==> src/rtl/muladd_load_sched_if.sv <==
// Bus between the load sequencer, its operand SRAM and the MulAdd_top load port.
//
// Handshake semantics: start_i is a request taken only when the sequencer is
// idle (abort_i in the same cycle drops it); there is no ready back-pressure
// anywhere. mem_rd_en_o is a read strobe whose data returns on mem_rd_data_i
// one cycle later, and load_en_o is a qualifier: load_payload_o is meaningful
// exactly in the cycles where load_en_o is 1 and is forced to 0 otherwise.
interface muladd_load_sched_if #(
    parameter int DATA_W = 32,
    parameter int ADDR_W = 11
);
    logic              start_i;
    logic              abort_i;
    logic [ADDR_W-1:0] base_addr_i;
    logic              mem_rd_en_o;
    logic [ADDR_W-1:0] mem_addr_o;
    logic [DATA_W-1:0] mem_rd_data_i;
    logic              load_en_o;
    logic [DATA_W-1:0] load_payload_o;
    logic [2:0]        layer_o;
    logic              busy_o;
    logic              done_o;

    // Sequencer side
    modport slave (
        input  start_i, abort_i, base_addr_i, mem_rd_data_i,
        output mem_rd_en_o, mem_addr_o, load_en_o, load_payload_o,
        output layer_o, busy_o, done_o
    );

    // Host / SRAM side
    modport master (
        output start_i, abort_i, base_addr_i, mem_rd_data_i,
        input  mem_rd_en_o, mem_addr_o, load_en_o, load_payload_o,
        input  layer_o, busy_o, done_o
    );
endinterface

==> src/rtl/muladd_load_sched.sv <==
// Load sequencer: replays a pre-ordered operand image from SRAM as the fixed
// layer burst schedule (one long layer 0, shorter weight layers, idle gaps
// between layers) onto the MulAdd_top load port, two cycles behind the reads.
module muladd_load_sched #(
    parameter int DATA_W     = 32,
    parameter int ADDR_W     = 11,
    parameter int L0_BEATS   = 256,
    parameter int LN_BEATS   = 128,
    parameter int NUM_LAYERS = 8,
    parameter int GAP_CYCLES = 24
) (
    input  logic                clk_data,
    input  logic                rst,
    muladd_load_sched_if.slave  bus,
    output logic [1:0]          dbg_state_o
);
    localparam logic [1:0] S_IDLE   = 2'd0;
    localparam logic [1:0] S_STREAM = 2'd1;
    localparam logic [1:0] S_GAP    = 2'd2;
    localparam logic [1:0] S_DRAIN  = 2'd3;

    localparam int BEAT_W = $clog2(L0_BEATS > LN_BEATS ? L0_BEATS : LN_BEATS);
    localparam int GAP_W  = (GAP_CYCLES > 1) ? $clog2(GAP_CYCLES) : 1;
    localparam logic [BEAT_W-1:0] L0_LAST    = BEAT_W'(L0_BEATS - 1);
    localparam logic [BEAT_W-1:0] LN_LAST    = BEAT_W'(LN_BEATS - 1);
    localparam logic [GAP_W-1:0]  GAP_LAST   = GAP_W'(GAP_CYCLES - 1);
    localparam logic [2:0]        LAST_LAYER = 3'(NUM_LAYERS - 1);

    logic [1:0]        state_q, state_d;
    logic [BEAT_W-1:0] beat_q, beat_d;
    logic [GAP_W-1:0]  gap_q, gap_d;
    logic              drain_q, drain_d;
    logic [2:0]        layer_q, layer_d;
    logic              rd_en_q, rd_en_d;
    logic [ADDR_W-1:0] addr_q, addr_d;
    logic              done_q, done_d;
    logic              busy_q;
    logic              en_d1_q;
    logic              load_en_q;
    logic [DATA_W-1:0] payload_q;
    logic              flush;
    logic [BEAT_W-1:0] layer_last;

    // An abort only matters while a run is in progress; it also empties the load pipeline.
    assign flush      = bus.abort_i && (state_q != S_IDLE);
    assign layer_last = (layer_q == 3'd0) ? L0_LAST : LN_LAST;

    // Schedule walker: the registered read strobe/address for the next cycle
    // are decided together with the state, so the outputs need no decode.
    always_comb begin
        state_d = state_q;
        beat_d  = beat_q;
        gap_d   = gap_q;
        drain_d = drain_q;
        layer_d = layer_q;
        rd_en_d = 1'b0;
        addr_d  = addr_q;
        done_d  = 1'b0;
        case (state_q)
            S_IDLE: begin
                if (bus.start_i && !bus.abort_i) begin
                    state_d = S_STREAM;
                    rd_en_d = 1'b1;
                    addr_d  = bus.base_addr_i;
                    beat_d  = '0;
                    layer_d = 3'd0;
                end
            end
            S_STREAM: begin
                // The address always moves past the beat just read, so after a
                // gap the next layer continues at the following SRAM word.
                addr_d = addr_q + 1'b1;
                if (beat_q == layer_last) begin
                    if (layer_q == LAST_LAYER) begin
                        state_d = S_DRAIN;
                        drain_d = 1'b0;
                    end else begin
                        state_d = S_GAP;
                        gap_d   = '0;
                        layer_d = layer_q + 3'd1;
                    end
                end else begin
                    rd_en_d = 1'b1;
                    beat_d  = beat_q + 1'b1;
                end
            end
            S_GAP: begin
                if (gap_q == GAP_LAST) begin
                    state_d = S_STREAM;
                    rd_en_d = 1'b1;
                    beat_d  = '0;
                end else begin
                    gap_d = gap_q + 1'b1;
                end
            end
            default: begin
                // Two drain cycles let the last read leave the load pipeline.
                if (drain_q) begin
                    state_d = S_IDLE;
                    done_d  = 1'b1;
                end else begin
                    drain_d = 1'b1;
                end
            end
        endcase
        if (flush) begin
            state_d = S_IDLE;
            rd_en_d = 1'b0;
            layer_d = 3'd0;
            done_d  = 1'b0;
        end
    end

    // State, counters and all registered outputs, including the 2-stage load pipeline.
    always_ff @(posedge clk_data) begin
        if (rst) begin
            state_q   <= S_IDLE;
            beat_q    <= '0;
            gap_q     <= '0;
            drain_q   <= 1'b0;
            layer_q   <= 3'd0;
            rd_en_q   <= 1'b0;
            addr_q    <= '0;
            done_q    <= 1'b0;
            busy_q    <= 1'b0;
            en_d1_q   <= 1'b0;
            load_en_q <= 1'b0;
            payload_q <= '0;
        end else begin
            state_q   <= state_d;
            beat_q    <= beat_d;
            gap_q     <= gap_d;
            drain_q   <= drain_d;
            layer_q   <= layer_d;
            rd_en_q   <= rd_en_d;
            addr_q    <= addr_d;
            done_q    <= done_d;
            busy_q    <= (state_d != S_IDLE);
            en_d1_q   <= rd_en_q && !flush;
            load_en_q <= en_d1_q && !flush;
            payload_q <= (en_d1_q && !flush) ? bus.mem_rd_data_i : '0;
        end
    end

    assign bus.mem_rd_en_o    = rd_en_q;
    assign bus.mem_addr_o     = addr_q;
    assign bus.load_en_o      = load_en_q;
    assign bus.load_payload_o = payload_q;
    assign bus.layer_o        = layer_q;
    assign bus.busy_o         = busy_q;
    assign bus.done_o         = done_q;
    assign dbg_state_o        = state_q;
endmodule
==> src/flat_wrapper.sv <==
// flat-port wrapper written by rule: the top's interface ports become plain ports
module muladd_load_sched_flat 
#(
    parameter int DATA_W     = 32,
    parameter int ADDR_W     = 11,
    parameter int L0_BEATS   = 256,
    parameter int LN_BEATS   = 128,
    parameter int NUM_LAYERS = 8,
    parameter int GAP_CYCLES = 24
)
  (clk_data, rst, dbg_state_o, bus_start_i, bus_abort_i, bus_base_addr_i, bus_mem_rd_data_i, bus_mem_rd_en_o, bus_mem_addr_o, bus_load_en_o, bus_load_payload_o, bus_layer_o, bus_busy_o, bus_done_o);
  muladd_load_sched_if #(.DATA_W(DATA_W), .ADDR_W(ADDR_W)) bus_i ();
  input  logic clk_data;
  input  logic rst;
  output logic [1:0] dbg_state_o;
  input wire logic [$bits(bus_i.start_i)-1:0] bus_start_i;
  input wire logic [$bits(bus_i.abort_i)-1:0] bus_abort_i;
  input wire logic [$bits(bus_i.base_addr_i)-1:0] bus_base_addr_i;
  input wire logic [$bits(bus_i.mem_rd_data_i)-1:0] bus_mem_rd_data_i;
  output wire logic [$bits(bus_i.mem_rd_en_o)-1:0] bus_mem_rd_en_o;
  output wire logic [$bits(bus_i.mem_addr_o)-1:0] bus_mem_addr_o;
  output wire logic [$bits(bus_i.load_en_o)-1:0] bus_load_en_o;
  output wire logic [$bits(bus_i.load_payload_o)-1:0] bus_load_payload_o;
  output wire logic [$bits(bus_i.layer_o)-1:0] bus_layer_o;
  output wire logic [$bits(bus_i.busy_o)-1:0] bus_busy_o;
  output wire logic [$bits(bus_i.done_o)-1:0] bus_done_o;
  assign bus_i.start_i = bus_start_i;
  assign bus_i.abort_i = bus_abort_i;
  assign bus_i.base_addr_i = bus_base_addr_i;
  assign bus_i.mem_rd_data_i = bus_mem_rd_data_i;
  assign bus_mem_rd_en_o = bus_i.mem_rd_en_o;
  assign bus_mem_addr_o = bus_i.mem_addr_o;
  assign bus_load_en_o = bus_i.load_en_o;
  assign bus_load_payload_o = bus_i.load_payload_o;
  assign bus_layer_o = bus_i.layer_o;
  assign bus_busy_o = bus_i.busy_o;
  assign bus_done_o = bus_i.done_o;
  muladd_load_sched #(.DATA_W(DATA_W), .ADDR_W(ADDR_W), .L0_BEATS(L0_BEATS), .LN_BEATS(LN_BEATS), .NUM_LAYERS(NUM_LAYERS), .GAP_CYCLES(GAP_CYCLES)) u_core (.clk_data(clk_data), .rst(rst), .bus(bus_i), .dbg_state_o(dbg_state_o));
endmodule
==> config.mk <==
export PLATFORM = asap7
export DESIGN_NAME = muladd_load_sched_flat
export DESIGN_NICKNAME = d
export VERILOG_FILES = /design/src/rtl/muladd_load_sched_if.sv /design/src/rtl/muladd_load_sched.sv /design/src/flat_wrapper.sv
export SDC_FILE = /design/constraint.sdc
export NUM_CORES = 1
export LEC_CHECK = 0
export ABC_AREA = 0
export BUFFER_PORTS_ARGS = -buffer_cell BUFx3_ASAP7_75t_R
export CORE_MARGIN = 2
export CORE_UTILIZATION = 54
export CORNER = BC
export CTS_BUF_LIST = BUFx8_ASAP7_75t_R
export DETAILED_ROUTE_END_ITERATION = 10
export PLACE_DENSITY_LB_ADDON = 0.1
export SLEW_MARGIN = 10
export SYNTH_ARGS = -nofsm -noshare
export SYNTH_HDL_FRONTEND = slang
export SYNTH_SLANG_ARGS = --single-unit
==> constraint.sdc <==
# times in ps, capacitances in fF
create_clock -name clk_data -period 255 [get_ports clk_data]
set_clock_uncertainty 20 [all_clocks]
set_input_delay 38.25 -clock clk_data [delete_from_list [all_inputs] [get_ports clk_data]]
set_output_delay 38.25 -clock clk_data [all_outputs]
set_load 2 [all_outputs]
==> results.yml, run 1 <==
yosys:
  asyncSetResetFlopFracSynth: 0
  postSynthCellCount: 341
  synthFlopType: "DFFHQNx1"
  synth-seq-cells: 67
  synth_nets: 388
  yosysWarningCount: 1
  synth.top_cell.area_share: 0.456
  synth_seq_area_share: 0.456
  mappedNetlistArea_um2: 42.8
  yosys.cell_types.count: 32
  post_synth_main_area_contributors: "DFFHQNx1 (46%), AND2x2 (7.8%), INVx1 (6.6%), AO21x1 (4.5%), AOI21x1 (4.1%)"
  synth_largest_area_cell: "DFFHQNx1"
  avgSynthCellArea_um2: 0.126
clock_network:
  clk_pin_slew_ps: 12
  htree_levels: 3
  cts_buffer_depth: 2
  cts_made_buffers: 9
  cts_tree: "done"
  clk_root_buffer_cell: "BUFx8"
  clock_sink_count: 67
  ctsResizeCount: 0
  worstSkewPairLatency_ps: 41
timing:
  setup_viol: 0
  grt_setup_unrepaired: "no"
  timing.final.max_slew_violations: 0
  final_worst_slack_ps: 16.1
  worst-slew-pin-transition_ps: 70.3
  timing.setup.tns_ps: 0
  period_minus_slack_ps: 239
  period_share: 0.937
  maxSlewHeadroom: 0.780
  clock.fmax_mhz: 4190
  finalHoldViolCount: 0
place:
  detailedPlacementHpwl_um: 722
  numPortBuffers: 98
  place_inst: 496
  place_ws_ps: 29.0
  gp_routability_congestion: 0.533
power:
  leakage_component_of_the_power_uw: 0.0381
  power.density_cell_area_nw_per_um2: 15500
  vdd.ir_drop.worst_mv: 4.74
critical_path:
  worst_r2r_path_depth: 6
  r2r_setup_slack_ps: 16
  timing.critical_path.arrival_ps: 252
  r2r_path_start: "u_core.bus.mem_addr_o[2]$_SDFFE_PP0P_"
  worst_setup_path_start_kind: "register"
  crit-reg2reg-capture: "u_core.bus.mem_addr_o[10]$_SDFFE_PP0P_"
  worst_ep_required_time_ps: 268
  crit_type: "register to register"
  setup.worst_path.end_class: "register"
  critical_path.max_fanout: 7
global_routing:
  first_global_vias: 3189
  grt_first_pass_wirelength_um: 1580
  globalRouteTotalUtil: 0.0733
  grt_max_degree: 34
  globalRoute.totalOverflow: 0
min_path:
  hold_path.startpoint: "bus_base_addr_i[0]"
  timing.hold.worst.class: "primary input to register"
  worst_hold_path.endpoint: "u_core.bus.mem_addr_o[0]$_SDFFE_PP0P_"
  hold_path_depth: 3
drt:
  drc: 0
  post_drt_wl_per_cell_um: 1.88
  antenna_violating_nets_post_route: 0
  firstDrtPassIters: 2
  drt_iter0_drc: 93
  vias: 3407
  vias_per_cell: 6.16
  totalWireLength_um: 1040
cells_and_area:
  final_layout_size_suffix_gt1_frac: 0.481
  most-common-layout-cells: "BUFx3 (105), DFFHQNx1 (67), INVx1 (65)"
  count_of_antenna_diodes_in_the_layout: 0
  synthToLayoutAreaGrowth_pct: 35.4
  layout.cells.most_common: "BUFx3"
  non_filler_cells_in_the_finished_layout: 553
  finalNetCount: 532
die:
  starting_utilization_of_the_core_area: 0.563
  core_ar_um2: 76.0
  die-height_um: 12.9
  die_w_um: 12.9
  ios: 99
  std_cell_rows: 32
  die-area_um2: 167
job:
  cap_violations: 0
outcome:
  status: "finished clean"
[layout make-up]
cell class | count | area [um^2]
clock inverter | 6 | 0.510
multi-input combinational | 192 | 19.2
sequential | 67 | 19.5
clock buffer | 9 | 1.57
timing repair buffer | 147 | 12.2
fill | 363 | 18.1
tap | 64 | 1.87
inverter | 68 | 3.05
[flip-flops by register name, indices dropped and copies added (netlist names)]
signal / count
u_core.bus.load_payload_o: 32
u_core.bus.layer_o: 3
u_core.bus.done_o: 1
u_core.bus.mem_addr_o: 11
u_core.dbg_state_o: 2
u_core.gap_q: 5
u_core.drain_q: 1
u_core.bus.busy_o: 1
u_core.en_d1_q: 1
u_core.bus.load_en_o: 1
u_core.beat_q: 8
u_core.bus.mem_rd_en_o: 1
[repair_timing]
action / 4_1_cts / 5_1_grt
hold endpoints to repair: 39 / 7
setup buffers: 0 / 0
hold buffers: 35 / 7
[power by group]
part | switching, uW | leakage [uW] | internal (uW) | total, uW
Clock | 163 | 0.00174 | 173 | 336
Sequential | 8.20 | 0.0110 | 415 | 423
Combinational | 64.4 | 0.0253 | 73.5 | 138
[synthesized netlist by cell type (all sizes together) (5+ instances only)]
cell type and instances:
AND2 38, AND3 14, AO21 22, AOI21 15, BUF 14, DFFHQN 67
INV 68, NAND2 15, NOR2 7, OA21 12, OA211 7, OAI21 9
OR2 8, OR3 17, OR4 5
[kinds of logic (layout without fill, tap and decap cells)]
group           count (synthesis)  after routing  share of synthesized area
xor+xnor                        3              3                     0.0116
flops                          67             67                      0.456
compound gates                 75             75                      0.190
buf+inv                        82            230                     0.0953
simple gates                  114            114                      0.247
[through the flow]
step	power [uW]	hold slack, ps	util	cell area [um^2]
2_1_floorplan	511	21.2	-	42.8
3_3_place_gp	557	24.6	0.695	52.8
3_5_place_dp	558	24.9	0.695	52.8
4_1_cts	896	0.550	0.756	57.5
5_1_grt	918	0.0533	0.762	58.0
6_report	897	0.499	0.762	58.0
[how the worst max path moves through the flow]
stage	to	slack (ps)	cells past startpoint	start
global placement	u_core.bus.mem_addr_o[10]$_SDFFE_PP0P_	30	5	u_core.bus.mem_addr_o[2]$_SDFFE_PP0P_
floorplan	u_core.bus.mem_addr_o[10]$_SDFFE_PP0P_	33	5	u_core.bus.mem_addr_o[0]$_SDFFE_PP0P_
finish	u_core.bus.mem_addr_o[10]$_SDFFE_PP0P_	16	6	u_core.bus.mem_addr_o[2]$_SDFFE_PP0P_
global route	u_core.bus.mem_addr_o[10]$_SDFFE_PP0P_	12	6	u_core.bus.mem_addr_o[2]$_SDFFE_PP0P_
detailed placement	u_core.bus.mem_addr_o[10]$_SDFFE_PP0P_	29	5	u_core.bus.mem_addr_o[2]$_SDFFE_PP0P_
CTS	u_core.bus.mem_addr_o[10]$_SDFFE_PP0P_	17	6	u_core.bus.mem_addr_o[2]$_SDFFE_PP0P_
[metal layers]
metal  up-vias  routed length [um]  track usage
M1        1390                   -            -
M2        1750                 403        0.165
M3         220                 469        0.136
M4          47                 124       0.0340
M5           0                  43       0.0252
M6           0                   0            0
M7           -                   0            0
[worst max-delay path, cell delays in order, from the launching register on]
cell,delay [ps]
DFFHQNx1,46
OR5x2,49
OR5x1,42
OR3x1,22
OA211x2,27
AOI21x1,9
BUFx2,15
Note: power is estimated with default switching activity, not from simulation.
==> run 2: changes to the inputs <==
--- a/config.mk
+++ b/config.mk
@@ -7,6 +7,7 @@
 export LEC_CHECK = 0
 export ABC_AREA = 0
 export BUFFER_PORTS_ARGS = -buffer_cell BUFx3_ASAP7_75t_R
+export CORE_ASPECT_RATIO = 1.5
 export CORE_MARGIN = 2
 export CORE_UTILIZATION = 54
 export CORNER = BC
==> results.yml, run 2 (same netlist as run 1, synthesis figures left out) <==
die:
  core_ar_um2: 75.6
  die-height_um: 14.9
  die_w_um: 11.3
  std_cell_rows: 39
  starting_utilization_of_the_core_area: 0.566
  ios: 99
  die-area_um2: 168
drt:
  drt-m2-wl_um: 366
  totalWireLength_um: 997
  firstDrtPassIters: 3
  antenna_violating_nets_post_route: 0
  drt_iter0_drc: 74
  drc: 0
  dr_wl_m4_um: 91
  wl_m3_um: 483
  vias_per_cell: 5.92
  post_drt_wl_per_cell_um: 1.77
  vias: 3333
critical_path:
  cpPeakStageDelay_ps: 49
  worst_r2r_path_depth: 6
  crit_type: "register to register"
  critical_path.max_fanout: 7
  timing.critical_path.arrival_ps: 252
  crit_slowest_cell: "OR5x2"
  worst_ep_required_time_ps: 267
  cell_chain_critical_path: "OR5x2 -> OR5x1 -> OR3x1 -> OA211x2 -> AOI21x1 -> BUFx2"
  worst_path_dominant_cell_family: "simple AND/OR/NAND/NOR gates"
  setup.worst_path.end_class: "register"
  worst_setup_path_start_kind: "register"
  worst-path-stages: 6
  critPathBufInv: 1
clock_network:
  cts_buffer_depth: 2
  cts_made_buffers: 9
  clk_root_buffer_cell: "BUFx8"
  cts_tree: "done"
  clock_sink_count: 67
  ctsResizeCount: 0
  htree_levels: 3
  worstSkewPairLatency_ps: 41
  clk_pin_slew_ps: 11
power:
  leakage_component_of_the_power_uw: 0.0380
  power.density_cell_area_nw_per_um2: 15700
  vdd.ir_drop.worst_mv: 5.09
timing:
  setup_viol: 0
  timing.final.max_slew_violations: 0
  worst-slew-pin-transition_ps: 70.6
  maxSlewHeadroom: 0.779
  grt_setup_unrepaired: "no"
  period_minus_slack_ps: 240
  timing.setup.tns_ps: 0
  period_share: 0.940
  finalHoldViolCount: 0
  final_worst_slack_ps: 15.2
  clock.fmax_mhz: 4170
cells_and_area:
  fillerInstances: 384
  final-seq-area_um2: 19.5
  count_of_antenna_diodes_in_the_layout: 0
  max_ffs_per_register: 32
  finalNetCount: 527
  most-common-layout-cells: "BUFx3 (105), DFFHQNx1 (67), INVx1 (66)"
  final_layout_size_suffix_gt1_frac: 0.474
  synthToLayoutAreaGrowth_pct: 35.9
  area_of_combinational_cells_with_multiple_inputs_um2: 19.2
  layout.cells.most_common: "BUFx3"
global_routing:
  grt_max_degree: 34
  globalRoute.totalOverflow: 0
  grt_first_pass_wirelength_um: 1550
  globalRouteTotalUtil: 0.0723
  first_global_vias: 3196
min_path:
  hold_path_depth: 3
  timing.hold.worst.class: "primary input to register"
place:
  detailedPlacementHpwl_um: 756
  gp_routability_congestion: 0.530
  place_ws_ps: 29.0
  numPortBuffers: 98
outcome:
  status: "finished clean"
job:
  cap_violations: 0
run 2: cell types whose count changed in the layout (fill, tap and decap cells not counted), sizes merged:
cell and change:
BUF -3, INV -1
run 2: per-layer routing:
layer | vias up | track usage | part of all wire
M2 | 1712 | 0.145 | 0.37
M6 | 0 | 0 | 0
M4 | 62 | 0.0288 | 0.091
M3 | 177 | 0.145 | 0.48
M1 | 1380 | - | -
M7 | - | 0 | 0
M5 | 2 | 0.0343 | 0.056
run 2: worst min-delay path, delay by kind of cell:
family	cells	cell delay, ps
simple gates	1	13
buf+inv	2	22
run 2: path summary, 6_finish.rpt:
| check | to | startpoint | slack, ps |
|---|---|---|---|
| setup reg to reg | u_core.bus.mem_addr_o[10]$_SDFFE_PP0P_ | u_core.bus.mem_addr_o[2]$_SDFFE_PP0P_ | 15 |
| hold reg to reg | u_core.en_d1_q$_SDFF_PP0_ | u_core.bus.mem_rd_en_o$_SDFF_PP0_ | 25 |
| hold / removal | u_core.bus.load_payload_o[19]$_SDFF_PP0_ | bus_mem_rd_data_i[19] | 2 |
| setup / recovery | u_core.bus.mem_addr_o[10]$_SDFFE_PP0P_ | u_core.bus.mem_addr_o[2]$_SDFFE_PP0P_ | 15 |
run 2: where the power goes:
group          total [uW]  switching (uW)  internal, uW  leakage (uW)
Clock                 354             152           202       0.00189
Combinational         136            63.4          72.3        0.0251
Sequential            423            8.49           415        0.0110
Total                 913             224           690        0.0380
run 2: area by class of cell:
| type | instances | share of cell area |
|---|---|---|
| sequential | 67 | 0.336 |
| multi-input combinational | 192 | 0.330 |
| timing repair buffer | 142 | 0.204 |
| clock buffer | 11 | 0.0331 |
| clock inverter | 5 | 0.00576 |
| inverter | 68 | 0.0524 |
| tap | 78 | 0.0391 |
run 2: timing repair:
| action | in CTS | in global routing |
|---|---|---|
| hold endpoints to repair | 41 | 2 |
| hold buffers | 35 | 2 |
| setup buffers | 0 | 0 |
| endpoints found under the setup margin | 0 | 0 |
run 2: through the flow:
step | utilization | hold slack, ps | area (um^2) | cells | total power [uW]
after floorplan | - | 21.2 | 42.8 | 341 | 511
after global placement | 0.704 | 24.9 | 53.2 | 510 | 557
after detailed placement | 0.704 | 25.3 | 53.2 | 510 | 558
after CTS | 0.768 | 0.449 | 58.1 | 561 | 915
after global routing | 0.770 | 0.0140 | 58.2 | 563 | 935
final | 0.770 | 1.68 | 58.2 | 563 | 913
==> run 3: changes to the inputs <==
--- a/config.mk
+++ b/config.mk
@@ -13,8 +13,9 @@
 export CORNER = BC
 export CTS_BUF_LIST = BUFx8_ASAP7_75t_R
 export DETAILED_ROUTE_END_ITERATION = 10
+export HOLD_SLACK_MARGIN = 2.0
 export PLACE_DENSITY_LB_ADDON = 0.1
-export SLEW_MARGIN = 10
+export SLEW_MARGIN = 20
 export SYNTH_ARGS = -nofsm -noshare
 export SYNTH_HDL_FRONTEND = slang
 export SYNTH_SLANG_ARGS = --single-unit
==> results.yml, run 3 (same netlist as run 1, synthesis figures left out) <==
clock_network:
  cts_made_buffers: 9
  htree_levels: 3
  ctsResizeCount: 0
  postCtsSetupRepairBufs: 0
  cts_tree: "done"
  clk_root_buffer_cell: "BUFx8"
  cts_hold_repair.buffers: 60
  worstSkewPairLatency_ps: 41
  cts_buffer_depth: 2
  clk_pin_slew_ps: 11
  clock_sink_count: 67
die:
  die-area_um2: 168
  die_w_um: 11.3
  core_ar_um2: 75.6
  starting_utilization_of_the_core_area: 0.566
  ios: 99
  std_cell_rows: 39
  die-height_um: 14.9
power:
  fin_total_pwr_uw: 925
  leakage_component_of_the_power_uw: 0.0392
  power.density_cell_area_nw_per_um2: 15400
  vdd.ir_drop.worst_mv: 5.11
critical_path:
  worst_path_dominant_cell_family: "simple AND/OR/NAND/NOR gates"
  critPathBufInv: 1
  timing.critical_path.arrival_ps: 252
  cell_chain_critical_path: "OR5x2 -> OR5x1 -> OR3x1 -> OA211x2 -> AOI21x1 -> BUFx2"
  crit_type: "register to register"
  setup.worst_path.end_class: "register"
  worst_setup_path_start_kind: "register"
  cpPeakStageDelay_ps: 49
  crit_slowest_cell: "OR5x2"
  critical_path.max_fanout: 7
  worst_ep_required_time_ps: 267
place:
  numPortBuffers: 98
  gp_routability_congestion: 0.530
  detailedPlacementHpwl_um: 756
drt:
  totalWireLength_um: 1090
  vias_per_cell: 5.97
  firstDrtPassIters: 4
  post_drt_wl_per_cell_um: 1.84
  drt_iter0_drc: 73
  vias: 3528
  antenna_violating_nets_post_route: 0
  drc: 0
cells_and_area:
  synthToLayoutAreaGrowth_pct: 40.7
  layout.cells.most_common: "BUFx3"
  max_ffs_per_register: 32
  finalNetCount: 555
  utilization: 0.797
  most-common-layout-cells: "BUFx3 (105), DFFHQNx1 (67), INVx1 (66)"
  count_of_antenna_diodes_in_the_layout: 0
  final_layout_size_suffix_gt1_frac: 0.503
global_routing:
  grt_max_degree: 34
  globalRouteTotalUtil: 0.0781
  first_global_vias: 3421
  grt_first_pass_wirelength_um: 1670
  globalRoute.totalOverflow: 0
timing:
  timing.final.max_slew_violations: 0
  maxSlewHeadroom: 0.780
  clock.fmax_mhz: 4170
  setup_viol: 0
  period_minus_slack_ps: 240
  grt_setup_unrepaired: "no"
  timing.setup.tns_ps: 0
  worst-slew-pin-transition_ps: 70.5
  finalHoldViolCount: 0
  period_share: 0.941
min_path:
  timing.hold.worst.class: "primary input to register"
job:
  cap_violations: 0
outcome:
  status: "finished clean"
-- run 3: layout make-up --
type | instances | area [um^2]
sequential | 67 | 19.5
multi-input combinational | 192 | 19.2
fill | 345 | 15.4
timing repair buffer | 170 | 13.9
inverter | 68 | 3.05
tap | 78 | 2.27
clock buffer | 11 | 1.92
clock inverter | 5 | 0.335
-- run 3: through the flow --
stage	worst slack, ps	hold WS [ps]	instance area, um^2	instances
6_report	15.0	3.41	60.2	591
5_1_grt	11.4	1.66	60.2	591
4_1_cts	17.1	2.00	59.9	586
3_5_place_dp	29.0	25.3	53.2	510
3_3_place_gp	30.4	24.9	53.2	510
2_1_floorplan	32.9	21.2	42.8	341
-- run 3: worst paths after layout --
kind	start	cells after the start	slack, ps	endpoint
worst max-delay path	u_core.bus.mem_addr_o[2]$_SDFFE_PP0P_	6	15	u_core.bus.mem_addr_o[10]$_SDFFE_PP0P_
worst min-delay path	bus_base_addr_i[7]	4	3	u_core.bus.mem_addr_o[7]$_SDFFE_PP0P_
worst max register to register	u_core.bus.mem_addr_o[2]$_SDFFE_PP0P_	6	15	u_core.bus.mem_addr_o[10]$_SDFFE_PP0P_
worst min register to register	u_core.bus.mem_rd_en_o$_SDFF_PP0_	2	25	u_core.en_d1_q$_SDFF_PP0_
-- run 3: report_power, final --
| part | switching [uW] | total, uW | internal (uW) |
|---|---|---|---|
| clock | 153 | 355 | 202 |
| combinational | 66.6 | 146 | 79.4 |
| sequential | 8.65 | 424 | 415 |
| total | 228 | 925 | 697 |
-- run 3: worst register-to-register path, stage by stage (launching register included) --
cell and delay (ps):
DFFHQNx1 45, OR5x2 49, OR5x1 44, OR3x1 22, OA211x2 28, AOI21x1 9, BUFx2 15
-- run 3: layer usage --
layer	wire (um)	part of all wire	track usage	vias up
M1	-	-	-	1436
M2	374	0.34	0.150	1827
M3	557	0.51	0.166	203
M4	104	0.096	0.0298	62
M5	52	0.048	0.0333	0
M6	0	0	0	0
M7	0	0	0	-
